--- src/rtl/bbox_sample_iter_if.sv ---
// Bus between the bounding-box stage (R13) and the sample stages (R14).
// Carries the incoming triangle/box/step request and the outgoing sample stream.
// master = the sample iterator, slave = its environment (upstream + downstream).
interface bbox_sample_iter_if #(
    parameter int SIGFIG = 24,
    parameter int VERTS  = 3,
    parameter int AXIS   = 3,
    parameter int COLORS = 3
);
    // Upstream side (R13): triangle, colour, box [0]=LL,[1]=UR; [.][0]=x,[.][1]=y
    logic [VERTS-1:0][AXIS-1:0][SIGFIG-1:0] tri_R13S;
    logic [COLORS-1:0][SIGFIG-1:0]          color_R13U;
    logic [1:0][1:0][SIGFIG-1:0]            box_R13S;
    logic                                   validTri_R13H;
    logic [3:0]                             subSample_RnnnnU;
    logic                                   halt_RnnnnL;

    // Downstream side (R14): latched triangle/colour and current sample (x,y)
    logic [VERTS-1:0][AXIS-1:0][SIGFIG-1:0] tri_R14S;
    logic [COLORS-1:0][SIGFIG-1:0]          color_R14U;
    logic [1:0][SIGFIG-1:0]                 sample_R14S;
    logic                                   validSamp_R14H;

    modport master (
        input  tri_R13S, color_R13U, box_R13S, validTri_R13H, subSample_RnnnnU,
        output halt_RnnnnL, tri_R14S, color_R14U, sample_R14S, validSamp_R14H
    );

    modport slave (
        output tri_R13S, color_R13U, box_R13S, validTri_R13H, subSample_RnnnnU,
        input  halt_RnnnnL, tri_R14S, color_R14U, sample_R14S, validSamp_R14H
    );
endinterface

--- src/rtl/bbox_sample_iter.sv ---
// Walks a triangle's pixel-aligned bounding box in raster order, one sample per cycle.
// Latency 1: first sample (box LL corner) is valid the cycle after the triangle is accepted.
// Upstream is held off (halt_RnnnnL low) until the last sample; no downstream backpressure.
module bbox_sample_iter #(
    parameter int SIGFIG = 24,
    parameter int RADIX  = 10,
    parameter int VERTS  = 3,
    parameter int AXIS   = 3,
    parameter int COLORS = 3
) (
    input  logic               clk,
    input  logic               rst,
    bbox_sample_iter_if.master bus
);

    typedef enum logic [1:0] {
        WAIT_STATE = 2'b00,
        TEST_STATE = 2'b01
    } state_t;

    localparam logic [SIGFIG-1:0] ONE = {{(SIGFIG-1){1'b0}}, 1'b1};

    state_t                                 state_q, state_d;
    logic [VERTS-1:0][AXIS-1:0][SIGFIG-1:0] tri_q, tri_d;
    logic [COLORS-1:0][SIGFIG-1:0]          color_q, color_d;
    logic [SIGFIG-1:0]                      samp_x_q, samp_x_d;
    logic [SIGFIG-1:0]                      samp_y_q, samp_y_d;
    logic [SIGFIG-1:0]                      ll_x_q, ll_x_d;
    logic [SIGFIG-1:0]                      ll_y_q, ll_y_d;
    logic [SIGFIG-1:0]                      ur_x_q, ur_x_d;
    logic [SIGFIG-1:0]                      ur_y_q, ur_y_d;
    logic [SIGFIG-1:0]                      step_q, step_d;
    logic                                   valid_q, valid_d;

    // One extra bit on the step adders so a box ending near max positive never wraps.
    logic signed [SIGFIG:0] x_inc, y_inc, ur_x_ext, ur_y_ext;
    logic                   x_past, y_past, at_last;
    logic                   halt, accept, box_ok;
    logic [SIGFIG-1:0]      new_step;

    // Decode the one-hot subsample selector into a fixed-point step; unknown codes mean 1 px.
    always_comb begin
        new_step = ONE << RADIX;
        case (bus.subSample_RnnnnU)
            4'b1000: new_step = ONE << RADIX;
            4'b0100: new_step = ONE << (RADIX - 1);
            4'b0010: new_step = ONE << (RADIX - 2);
            4'b0001: new_step = ONE << (RADIX - 3);
            default: new_step = ONE << RADIX;
        endcase
    end

    // Position of the next step and whether the walk has reached its final sample.
    always_comb begin
        x_inc    = $signed({samp_x_q[SIGFIG-1], samp_x_q}) + $signed({1'b0, step_q});
        y_inc    = $signed({samp_y_q[SIGFIG-1], samp_y_q}) + $signed({1'b0, step_q});
        ur_x_ext = $signed({ur_x_q[SIGFIG-1], ur_x_q});
        ur_y_ext = $signed({ur_y_q[SIGFIG-1], ur_y_q});
        x_past   = x_inc > ur_x_ext;
        y_past   = y_inc > ur_y_ext;
        at_last  = x_past && y_past;
    end

    // Upstream handshake: ready when idle or on the last sample, so walks chain without bubbles.
    always_comb begin
        halt   = (state_q == WAIT_STATE) || ((state_q == TEST_STATE) && at_last);
        accept = bus.validTri_R13H && halt;
        box_ok = ($signed(bus.box_R13S[0][0]) <= $signed(bus.box_R13S[1][0])) &&
                 ($signed(bus.box_R13S[0][1]) <= $signed(bus.box_R13S[1][1]));
    end

    // Next-state: load a new triangle, advance the raster walk, or drop back to idle.
    always_comb begin
        state_d  = state_q;
        tri_d    = tri_q;
        color_d  = color_q;
        samp_x_d = samp_x_q;
        samp_y_d = samp_y_q;
        ll_x_d   = ll_x_q;
        ll_y_d   = ll_y_q;
        ur_x_d   = ur_x_q;
        ur_y_d   = ur_y_q;
        step_d   = step_q;
        valid_d  = valid_q;

        case (state_q)
            WAIT_STATE: begin
                // An inverted box is swallowed: nothing latched, no samples.
                if (accept && box_ok) begin
                    state_d  = TEST_STATE;
                    valid_d  = 1'b1;
                    tri_d    = bus.tri_R13S;
                    color_d  = bus.color_R13U;
                    ll_x_d   = bus.box_R13S[0][0];
                    ll_y_d   = bus.box_R13S[0][1];
                    ur_x_d   = bus.box_R13S[1][0];
                    ur_y_d   = bus.box_R13S[1][1];
                    samp_x_d = bus.box_R13S[0][0];
                    samp_y_d = bus.box_R13S[0][1];
                    step_d   = new_step;
                end
            end
            TEST_STATE: begin
                if (at_last) begin
                    if (accept && box_ok) begin
                        valid_d  = 1'b1;
                        tri_d    = bus.tri_R13S;
                        color_d  = bus.color_R13U;
                        ll_x_d   = bus.box_R13S[0][0];
                        ll_y_d   = bus.box_R13S[0][1];
                        ur_x_d   = bus.box_R13S[1][0];
                        ur_y_d   = bus.box_R13S[1][1];
                        samp_x_d = bus.box_R13S[0][0];
                        samp_y_d = bus.box_R13S[0][1];
                        step_d   = new_step;
                    end else begin
                        // Walk finished: outputs keep their last values, only valid drops.
                        state_d = WAIT_STATE;
                        valid_d = 1'b0;
                    end
                end else if (!x_past) begin
                    samp_x_d = x_inc[SIGFIG-1:0];
                end else begin
                    samp_x_d = ll_x_q;
                    samp_y_d = y_inc[SIGFIG-1:0];
                end
            end
            default: begin
                state_d = WAIT_STATE;
                valid_d = 1'b0;
            end
        endcase
    end

    // State and datapath registers; reset clears everything, even mid-walk.
    always_ff @(posedge clk or posedge rst) begin
        if (rst) begin
            state_q  <= WAIT_STATE;
            tri_q    <= '0;
            color_q  <= '0;
            samp_x_q <= '0;
            samp_y_q <= '0;
            ll_x_q   <= '0;
            ll_y_q   <= '0;
            ur_x_q   <= '0;
            ur_y_q   <= '0;
            step_q   <= '0;
            valid_q  <= 1'b0;
        end else begin
            state_q  <= state_d;
            tri_q    <= tri_d;
            color_q  <= color_d;
            samp_x_q <= samp_x_d;
            samp_y_q <= samp_y_d;
            ll_x_q   <= ll_x_d;
            ll_y_q   <= ll_y_d;
            ur_x_q   <= ur_x_d;
            ur_y_q   <= ur_y_d;
            step_q   <= step_d;
            valid_q  <= valid_d;
        end
    end

    assign bus.halt_RnnnnL    = halt;
    assign bus.tri_R14S       = tri_q;
    assign bus.color_R14U     = color_q;
    assign bus.sample_R14S[0] = samp_x_q;
    assign bus.sample_R14S[1] = samp_y_q;
    assign bus.validSamp_R14H = valid_q;

endmodule

--- src/flat_wrapper.sv ---
// flat-port wrapper written by rule: the top's interface ports become plain ports
module bbox_sample_iter_flat 
#(
    parameter int SIGFIG = 24,
    parameter int RADIX  = 10,
    parameter int VERTS  = 3,
    parameter int AXIS   = 3,
    parameter int COLORS = 3
)
  (clk, rst, bus_tri_R13S, bus_color_R13U, bus_box_R13S, bus_validTri_R13H, bus_subSample_RnnnnU, bus_halt_RnnnnL, bus_tri_R14S, bus_color_R14U, bus_sample_R14S, bus_validSamp_R14H);
  bbox_sample_iter_if #(.SIGFIG(SIGFIG), .VERTS(VERTS), .AXIS(AXIS), .COLORS(COLORS)) bus_i ();
  input  logic clk;
  input  logic rst;
  input wire logic [$bits(bus_i.tri_R13S)-1:0] bus_tri_R13S;
  input wire logic [$bits(bus_i.color_R13U)-1:0] bus_color_R13U;
  input wire logic [$bits(bus_i.box_R13S)-1:0] bus_box_R13S;
  input wire logic [$bits(bus_i.validTri_R13H)-1:0] bus_validTri_R13H;
  input wire logic [$bits(bus_i.subSample_RnnnnU)-1:0] bus_subSample_RnnnnU;
  output wire logic [$bits(bus_i.halt_RnnnnL)-1:0] bus_halt_RnnnnL;
  output wire logic [$bits(bus_i.tri_R14S)-1:0] bus_tri_R14S;
  output wire logic [$bits(bus_i.color_R14U)-1:0] bus_color_R14U;
  output wire logic [$bits(bus_i.sample_R14S)-1:0] bus_sample_R14S;
  output wire logic [$bits(bus_i.validSamp_R14H)-1:0] bus_validSamp_R14H;
  assign bus_i.tri_R13S = bus_tri_R13S;
  assign bus_i.color_R13U = bus_color_R13U;
  assign bus_i.box_R13S = bus_box_R13S;
  assign bus_i.validTri_R13H = bus_validTri_R13H;
  assign bus_i.subSample_RnnnnU = bus_subSample_RnnnnU;
  assign bus_halt_RnnnnL = bus_i.halt_RnnnnL;
  assign bus_tri_R14S = bus_i.tri_R14S;
  assign bus_color_R14U = bus_i.color_R14U;
  assign bus_sample_R14S = bus_i.sample_R14S;
  assign bus_validSamp_R14H = bus_i.validSamp_R14H;
  bbox_sample_iter #(.SIGFIG(SIGFIG), .RADIX(RADIX), .VERTS(VERTS), .AXIS(AXIS), .COLORS(COLORS)) u_core (.clk(clk), .rst(rst), .bus(bus_i));
endmodule
--- config.mk ---
export PLATFORM = asap7
export DESIGN_NAME = bbox_sample_iter_flat
export DESIGN_NICKNAME = d
export VERILOG_FILES = /design/src/rtl/bbox_sample_iter_if.sv /design/src/rtl/bbox_sample_iter.sv /design/src/flat_wrapper.sv
export SDC_FILE = /design/constraint.sdc
export NUM_CORES = 1
export LEC_CHECK = 0
export ABC_CLOCK_PERIOD_IN_PS = 1120
export BUFFER_PORTS_ARGS = -buffer_cell BUFx2_ASAP7_75t_R
export CAP_MARGIN = 20
export CORE_MARGIN = 1
export CORE_UTILIZATION = 25
export CORNER = BC
export DETAILED_ROUTE_END_ITERATION = 16
export GPL_TIMING_DRIVEN = 0
export PLACE_DENSITY = 0.58
export RECOVER_POWER = 100
export REMOVE_ABC_BUFFERS = 1
export SYNTH_ARGS = -nofsm -noshare
export SYNTH_HDL_FRONTEND = slang
export SYNTH_SLANG_ARGS = --single-unit
--- constraint.sdc ---
# times in ps, capacitances in fF
create_clock -name clk -period 1120 [get_ports clk]
set_input_delay 336 -clock clk [delete_from_list [all_inputs] [get_ports clk]]
set_output_delay 336 -clock clk [all_outputs]
set_load 1 [all_outputs]
# Yosys cells after proc, flatten, opt, wreduce, memory -nomap -nowiden
# Cells that the tools add are included.
# totals
out_inout_bits	338
elab_cells	81
ff_bits	435
# classes
addsub	2
n_lt_le_gt_ge	4
n_mux	35
n_reduce_logical	12
n_eq_ne	8
# ops
operator	count
2-to-1 mux 216 bit	2
one-hot mux 216 bit (2 select lines)	1
2-to-1 mux 24 bit	14
one-hot mux 24 bit (2 select lines)	6
2-to-1 mux 72 bit	2
one-hot mux 72 bit (2 select lines)	1
adder 24 x 25 -> 25 bit	2
> comparator 25 x 24 -> 1 bit	2
less-or-equal comparator 24 bit	2
one-hot mux 11 bit (3 select lines)	1
2-to-1 mux 2 bit	3
AND reduction 2 bit	3
logical AND 1 bit	5
equality test 4 x 1 -> 1 bit (second input constant)	1
equality test 4 x 2 -> 1 bit (second input constant)	1
equality test 4 x 3 -> 1 bit (second input constant)	1
inequality test 2 bit (second input constant)	2
one-hot mux 2 bit (2 select lines)	1
2-to-1 mux 1 bit	3
inequality test 3 x 1 -> 1 bit (second input constant)	1
AND reduction 3 bit	1
equality test 2 x 1 -> 1 bit (second input constant)	1
logical NOT 2 bit	1
inequality test 2 x 1 -> 1 bit (second input constant)	1
other kinds (3)	3

# Logic depth before layout (Yosys ltp)
# Gate-level depths: netlist of run 1.
# depth
word_depth	10
ltp_mapped	19
ltp_nobuf	15

# Least setup slack after synthesis of run 1
# Ideal clock, no wire load.
# synth_path
path_type	register -> output
startpoint	reg u_core.step_q[8]
endpoint	out bus_halt_RnnnnL
path_slack_ps	380.5
arrival_ps	403.5
n_path_buf	3
required_ps	784.0
path_stages_with_launch	17
cell_sequence	DFFASRHQNx1 -> BUFx2 -> INVx1 -> FAx1 -> OAI22x1 -> OA21x2 -> AND4x1 -> XNOR2x2 -> OAI21x1 -> AND4x1 -> AO21x1 -> AO21x1 -> AO211x2 -> AND2x4 -> INVx3 -> BUFx3 -> BUFx4f
# synth_via
elab_chain_cells	5
word_cells_on_any_way	7
cone_classes	add/sub: 2; order compare: 2; reduce/logical: 3
# synth_rtl
item	line_no	rtl
from (decl)	bbox_sample_iter.sv:32	logic [SIGFIG-1:0] step_q, step_d;
from (signal assigned)	bbox_sample_iter.sv:159	step_q <= step_d;
adder 24 x 25 -> 25 bit (on tied branches)	bbox_sample_iter.sv:55, bbox_sample_iter.sv:56	
> comparator 25 x 24 -> 1 bit (on tied branches)	bbox_sample_iter.sv:59, bbox_sample_iter.sv:60	
logical AND 1 bit *	bbox_sample_iter.sv:61	at_last = x_past && y_past;
logical AND 1 bit *	bbox_sample_iter.sv:66	halt = (state_q == WAIT_STATE) || ((state_q == TEST_STATE) && at_last);
logical OR 1 bit *	bbox_sample_iter.sv:66	
to (decl)	flat_wrapper.sv:19	output wire logic [$bits(bus_i.halt_RnnnnL)-1:0] bus_halt_RnnnnL;
# Every way passes the cells marked *; elsewhere a longest branch is shown, timed or not.

# Final worst setup path of run 1
# layout_path
startpoint	in bus_box_R13S[95]
endpoint	reg u_core.tri_q, in the netlist u_core.bus.tri_R14S[133]
# layout_via
elab_chain_cells	6
# layout_rtl
item	line_no	rtl
from (decl)	flat_wrapper.sv:16	input wire logic [$bits(bus_i.box_R13S)-1:0] bus_box_R13S;
less-or-equal comparator 24 bit *	bbox_sample_iter.sv:69	($signed(bus.box_R13S[0][1]) <= $signed(bus.box_R13S[1][1]));
logical AND 1 bit *	bbox_sample_iter.sv:68	box_ok = ($signed(bus.box_R13S[0][0]) <= $signed(bus.box_R13S[1][0])) &&
logical AND 1 bit *	bbox_sample_iter.sv:89, bbox_sample_iter.sv:105	
2-to-1 mux 216 bit *	-	
2-to-1 mux 216 bit	-	
one-hot mux 216 bit (2 select lines) *	-	
to (signal assigned)	bbox_sample_iter.sv:151	tri_q <= tri_d;
to (decl)	bbox_sample_iter.sv:24	logic [VERTS-1:0][AXIS-1:0][SIGFIG-1:0] tri_q, tri_d;
# Every way passes the cells marked *; elsewhere a longest branch is shown, timed or not. The select of a mux whose other input is x is not followed.
# A chain may end at the register's enable or synchronous reset.

==> flow_summary.toml, run 1 <==
[min_path]
hold_depth = 1
min_path_type = "reg -> reg"
hold_end = "u_core.samp_y_q[17]"
hp-start = "u_core.samp_y_q[17]"

[worst_setup_path]
end_kind = "flop"
required_ps = 1177
worst-path-buf-inv = 5
crit_type = "in -> reg"
reg2reg_to = "u_core.bus.tri_R14S[133]"
r2r_setup_slack_ps = 292
cp.arrival_ps = 1055
path_cells = "BUFx2 > XNOR2x2 > OAI21x1 > AO21x1 > OR4x1 > OR4x1 > AO21x1 > AO21x1 > NAND2x1 > AO21x1 > BUFx2 > BUFx2 > BUFx2 > BUFx16f > OR2x2 > OA21x2"
crit_fanout = 51
crit_family = "buffers and inverters"
startpoint_type = "primary input"
reg2reg_depth = 17
r2r-start = "u_core.step_q[8]"
slowest_delay_ps = 100
slowest_stage = "NAND2x1"

[cts]
clockBufferDepth = 3
ctsResizeCount = 0
cts_buffers = 25
cts_root_buf = "BUFx8"
postCtsSetupBuffers = 0
clock_latency_ps = 78
h-tree-depth = 1
clock_sinks = 414
clk_pin_slew_ps = 13
cts_tree = "done"
cts_hold_buf = 0

[logic_synthesis]
ys.flop_type = "DFFASRHQNx1"
synth_area_um2 = 332
ys.warnings.count = 1
yosysSeqAreaShare_pct = 47.2
synth.avg_cell_area_um2 = 0.142
synth_seq_cells = 414
synthArstFlopShare_pct = 100
netlist_instances = 2340
synthDistinctLibCells = 46

[floorplan]
start_util_pct = 25.3
die-area_mm2 = 0.00148
die_y_um = 38.5
die_w_um = 38.5
coreArea_mm2 = 0.00132
pin_count = 729
rows = 134

[sta]
fmax_mhz = 1000
tightest_slew_ps = 255
skew_ps = 9.87
drv_slew = 0
hold_violations = 0
rsz0062_at_grt = "false"
finalCritPeriodShare_pct = 89.1
slew_headroom_pct = 20.2
setup_viol = 0
post-route-min-period_ps = 998

[final_layout]
utilization_pct = 31.4
diodes = 0
multiInputGateArea_um2 = 142
fin_nets = 3801
synthToLayoutAreaGrowth_pct = 24.3
fill_cells = 6334
seqCellArea_um2 = 157
drive_above_1_share_pct = 49.3

[detailed_routing]
routed-via-count = 25600
ant_nets = 0
wl_per_cell_um = 2.67
routed_wl_um = 10000
drc = 0
dr.pass1.iters = 4
drtIter0Drc = 539
vias_per_cell = 6.81

[global_route]
grt_pass1_wl_um = 14200
grt_pass1_vias = 22800
grt.overflow.total = 0
grt_usage_pct = 7.77
grt_max_degree = 102

[placement]
dp_hpwl_um = 7800
numPortBuffers = 728
gp_congestion = 0.575

[flow_run]
max_cap_viol_count = 0

[pwr]
ir_drop_mv = 2.16
power.density_mw_per_mm2 = 7940
p_total_w = 0.00328
p_leak_nw = 216

[run_status]
status = "finished clean"
## state kept, by name, indices dropped and copies added, names as in the netlist
name and count:
u_core.bus.tri_R14S 216, u_core.bus.color_R14U 72, u_core.ll_x_q 24, u_core.samp_x_q 24
u_core.samp_y_q 24, u_core.ur_x_q 24, u_core.ur_y_q 24, u_core.step_q 4
u_core.bus.validSamp_R14H 1, u_core.state_q 1
## kinds of logic (layout without fill, tap and decap cells)
| kind of cell | after synthesis | count (layout) | synth area share, % |
|---|---|---|---|
| AOI/OAI and AO/OA | 681 | 681 | 22.7 |
| and+or+nand+nor | 596 | 596 | 16.2 |
| buffers and inverters | 563 | 1237 | 9.95 |
| DFF | 414 | 414 | 47.2 |
| xor gates and xnor gates | 70 | 70 | 3.39 |
| adders and majority gates | 15 | 15 | 0.636 |
| other | 1 | 414 | 0.0132 |
## layer usage
metal | track usage (%) | wire, µm | vias up
M6 | 0.0333 | 6 | 2
M4 | 4.62 | 1360 | 501
M7 | 0 | 0 | -
M1 | - | - | 9246
M3 | 13.6 | 4220 | 1613
M5 | 3.71 | 854 | 12
M2 | 16.8 | 3610 | 14300
## power by group
part | internal, W | switching, W | total (W) | leakage [nW]
Sequential | 0.000996 | 0.000186 | 0.00118 | 50.5
Combinational | 0.000882 | 0.000755 | 0.00164 | 156
Clock | 0.000239 | 0.000222 | 0.000461 | 9.97
## how the worst max path moves through the flow
stage	slack [ps]	cells past startpoint	start	endpoint
2_1_floorplan	-400	12	bus_box_R13S[38]	u_core.step_q[7]
3_3_place_gp	-850	12	bus_box_R13S[95]	u_core.bus.tri_R14S[51]
3_5_place_dp	217	16	bus_box_R13S[95]	u_core.bus.tri_R14S[213]
4_1_cts	189	14	u_core.step_q[8]	bus_halt_RnnnnL
5_1_grt	103	16	bus_box_R13S[95]	u_core.bus.tri_R14S[44]
6_report	122	16	bus_box_R13S[95]	u_core.bus.tri_R14S[133]
## cell usage in the layout, fill, tap and decap left out, types with 8 or more instances in the layout
cell / Yosys / routed
BUFx2: 39 / 752
INVx1: 438 / 439
DFFASRHQNx1: 414 / 414
TIEHIx1: 1 / 414
OA21x2: 410 / 410
OR2x2: 307 / 307
NAND2x1: 115 / 115
AO21x1: 66 / 66
OR3x1: 39 / 39
XNOR2x2: 38 / 38
AOI21x1: 36 / 36
OA211x2: 35 / 35
XOR2x2: 30 / 30
AND2x2: 29 / 29
NOR2x1: 29 / 29
OAI21x1: 28 / 28
AND3x1: 27 / 27
BUFx16f: 0 / 27
AO221x1: 25 / 25
OR4x1: 18 / 18
AO22x1: 15 / 15
MAJx2: 13 / 13
OAI22x1: 12 / 12
AOI22x1: 12 / 12
OR5x1: 10 / 10
AO222x2: 9 / 9
AOI211x1: 8 / 8
## cells in the mapped netlist, types with 6 or more instances
cell         number  area, µm²
INVx1           438       19.2
DFFASRHQNx1     414        157
OA21x2          410       41.8
OR2x2           307       26.9
NAND2x1         115       10.1
AO21x1           66       5.77
BUFx6f           44       6.42
BUFx2            39       2.84
OR3x1            39       3.41
XNOR2x2          38       6.09
AOI21x1          36       4.20
OA211x2          35       4.08
XOR2x2           30       4.81
AND2x2           29       2.54
NOR2x1           29       2.54
OAI21x1          28       3.27
AND3x1           27       2.36
BUFx3            27       2.36
AO221x1          25       3.65
OR4x1            18       1.84
AO22x1           15       1.97
MAJx2            13       1.71
AOI22x1          12       1.75
OAI22x1          12       1.75
BUFx4f           10       1.17
OR5x1            10       1.17
AO222x2           9       1.57
AOI211x1          8       1.40
AND4x1            7      0.714
AO32x1            7      0.816
OA22x2            7       1.02
NOR3x1            6      0.962
## metrics by stage
stage / hold WS [ps] / instances / instance area [µm²] / setup TNS [ps] / worst slack (ps)
final: 44.9 / 3763 / 413 / 0 / 122
after global routing: 46.4 / 3763 / 413 / 0 / 103
after CTS: 44.3 / 3763 / 418 / 0 / 189
after detailed placement: 44.1 / 3717 / 407 / 0 / 217
after global placement: 43.6 / 3693 / 400 / -409808 / -850
after floorplan: 41.1 / 2629 / 337 / -147450 / -400
## area by class of cell
cell class	count	share of cell area (%)
clock buffers	36	2.23
clock inverters	10	0.356
inverters	439	4.65
multi-input cells	1362	34.5
flip-flops and latches	414	38.0
well taps	336	2.37
tie cells	414	4.38
repair buffers	752	13.6
Power figures use the tool's default switching activity.
==> run 2, diff against run 1 <==
--- a/config.mk
+++ b/config.mk
@@ -5,7 +5,7 @@
 export SDC_FILE = /design/constraint.sdc
 export NUM_CORES = 1
 export LEC_CHECK = 0
-export ABC_CLOCK_PERIOD_IN_PS = 1120
+export ABC_CLOCK_PERIOD_IN_PS = 1180
 export BUFFER_PORTS_ARGS = -buffer_cell BUFx2_ASAP7_75t_R
 export CAP_MARGIN = 20
 export CORE_MARGIN = 1
@@ -13,7 +13,7 @@
 export CORNER = BC
 export DETAILED_ROUTE_END_ITERATION = 16
 export GPL_TIMING_DRIVEN = 0
-export PLACE_DENSITY = 0.58
+export PLACE_DENSITY = 0.57
 export RECOVER_POWER = 100
 export REMOVE_ABC_BUFFERS = 1
 export SYNTH_ARGS = -nofsm -noshare
==> constraint.sdc (replaced) <==
# times in ps, capacitances in fF
create_clock -name clk -period 1180 [get_ports clk]
set_input_delay 354 -clock clk [delete_from_list [all_inputs] [get_ports clk]]
set_output_delay 354 -clock clk [all_outputs]
set_load 1 [all_outputs]
==> run 2 against run 1 <==
  * Total power decreased by 4.9%
  * Via count down 1.7%
  * Count of clock-buffer cells in the layout is the same
  * Combinational power decreased by 5%
  * Non-clock buffer count is the same
  * Sequential power decreased by 5%
  * Final area is essentially flat
  * Largest cell class unchanged
==> flow_summary.toml, run 2 (synthesis gave the netlist of run 1 again) <==
[cts]
clock_latency_ps = 79
h-tree-depth = 1
ctsResizeCount = 0
clk_pin_slew_ps = 13
postCtsSetupBuffers = 0
clock_sinks = 414
cts_hold_buf = 0
cts_root_buf = "BUFx8"
cts_buffers = 26
clockBufferDepth = 3
cts_tree = "done"

[sta]
post-route-min-period_ps = 1013
setup_viol = 0
skew_ps = 11.0
rsz0062_at_grt = "false"
fmax_mhz = 987
tightest_slew_ps = 278
finalCritPeriodShare_pct = 85.9
hold_violations = 0
tns_ps = 0
slew_headroom_pct = 13.3
drv_slew = 0
hold_ws_ps = 44.7

[pwr]
p_sw_w = 0.00110
ir_drop_mv = 1.85
cellInternalPower_w = 0.00202
power_frac_clock_pct = 14.3
switching_share_pct = 35.3
p_leak_nw = 215
power_frac_seq_pct = 36.0
p_comb_share_pct = 49.7
p_total_w = 0.00312
power.density_mw_per_mm2 = 7550

[placement]
dp_hpwl_um = 7790
gp_congestion = 0.570
dp_cells = 3717
numPortBuffers = 728

[min_path]
min_path_type = "reg -> reg"

[detailed_routing]
drtIter0Drc = 473
routed_wl_um = 9940
drc = 0
wl_per_cell_um = 2.64
vias_per_cell = 6.70
dr.pass1.iters = 4
ant_nets = 0
routed-via-count = 25200

[global_route]
grt_max_degree = 105
grt_pass1_wl_um = 14200
grt_usage_pct = 7.73
grt.overflow.total = 0
grt_pass1_vias = 22700

[floorplan]
coreArea_mm2 = 0.00132
start_util_pct = 25.3
die_y_um = 38.5
pin_count = 729
die_w_um = 38.5
die-area_mm2 = 0.00148
rows = 134

[final_layout]
largest_reg_flops = 216
fin_cells = 3763
drive_above_1_share_pct = 49.3
diodes = 0
final_common_cell = "BUFx2"
final_cell_mix = "752 x BUFx2, 439 x INVx1, 414 x DFFASRHQNx1, 414 x TIEHIx1, 410 x OA21x2"
fin_nets = 3802
utilization_pct = 31.4
fill_cells = 6331
synthToLayoutAreaGrowth_pct = 24.2

[worst_setup_path]
crit_type = "reg -> out"
cp.arrival_ps = 659
end_kind = "primary output"
required_ps = 826
startpoint_type = "flop"
crit_fanout = 29
r2r_setup_slack_ps = 372

[flow_run]
max_cap_viol_count = 0

[run_status]
status = "finished clean"
[run 2: cell types whose count changed in the layout (fill, tap and decap cells not counted)]
cell / previous run / this run
CKINVDCx5p33: 1 / 0
CKINVDCx10: 0 / 1
INVx3: 0 / 2
CKINVDCx8: 1 / 0
BUFx12: 4 / 2
INVx8: 1 / 0
CKINVDCx6p67: 0 / 1
BUFx8: 5 / 7
INVx4: 2 / 3
INVx5: 5 / 3
[run 2: final timing paths]
path	cells past startpoint	start	endpoint
min in group asynchronous	2	rst	u_core.bus.tri_R14S[68]
max	14	u_core.step_q[8]	bus_halt_RnnnnL
min reg2reg	1	u_core.samp_y_q[17]	u_core.samp_y_q[17]
max in group asynchronous	6	rst	u_core.bus.tri_R14S[149]
max reg2reg	18	u_core.step_q[8]	u_core.bus.tri_R14S[110]
min	1	u_core.samp_y_q[17]	u_core.samp_y_q[17]
[run 2: power by group through the flow]
| stage | clock [W] | combinational (W) | sequential (W) |
|---|---|---|---|
| CTS | 0.000458 | 0.00158 | 0.00112 |
| finish | 0.000447 | 0.00155 | 0.00112 |
| global route | 0.000473 | 0.00163 | 0.00114 |
| global placement | 0 | 0.00173 | 0.00117 |
| detailed placement | 0 | 0.00157 | 0.00113 |
| floorplan | 0 | 0.00124 | 0.00114 |
[run 2: critical path: stages, from the launching register on]
cell         delay (ps)
DFFASRHQNx1          69
INVx1                23
FAx1                 39
OAI22x1              31
OAI21x1              35
OR3x1                37
XNOR2x2              27
XOR2x2               25
AND4x1               29
AO21x1               19
AO21x1               22
AO211x2              33
AND2x4               33
INVx1                89
BUFx2                40
[run 2: layout make-up]
cell class | count | area (µm²) | area share (%)
clock inverter | 10 | 1.41 | 0.342
multi-input combinational | 1362 | 142 | 34.5
inverter | 439 | 19.2 | 4.65
timing repair buffer | 752 | 55.6 | 13.5
sequential | 414 | 157 | 38.0
tie | 414 | 18.1 | 4.38
clock buffer | 36 | 9.61 | 2.33
tap | 336 | 9.80 | 2.37
[run 2: through the flow]
step	instance area (µm²)	worst slack, ps
floorplan	337	-358
global placement	400	-803
detailed placement	407	291
CTS	418	233
global route	413	141
finish	413	167
[run 2: layer usage]
metal / up-vias / wire, µm / global-route usage [%]
M3: 1595 / 4190 / 13.7
M2: 13900 / 3530 / 16.4
M6: 0 / 0 / 0
M7: - / 0 / 0
M4: 490 / 1400 / 4.80
M5: 0 / 811 / 3.54
M1: 9245 / - / -
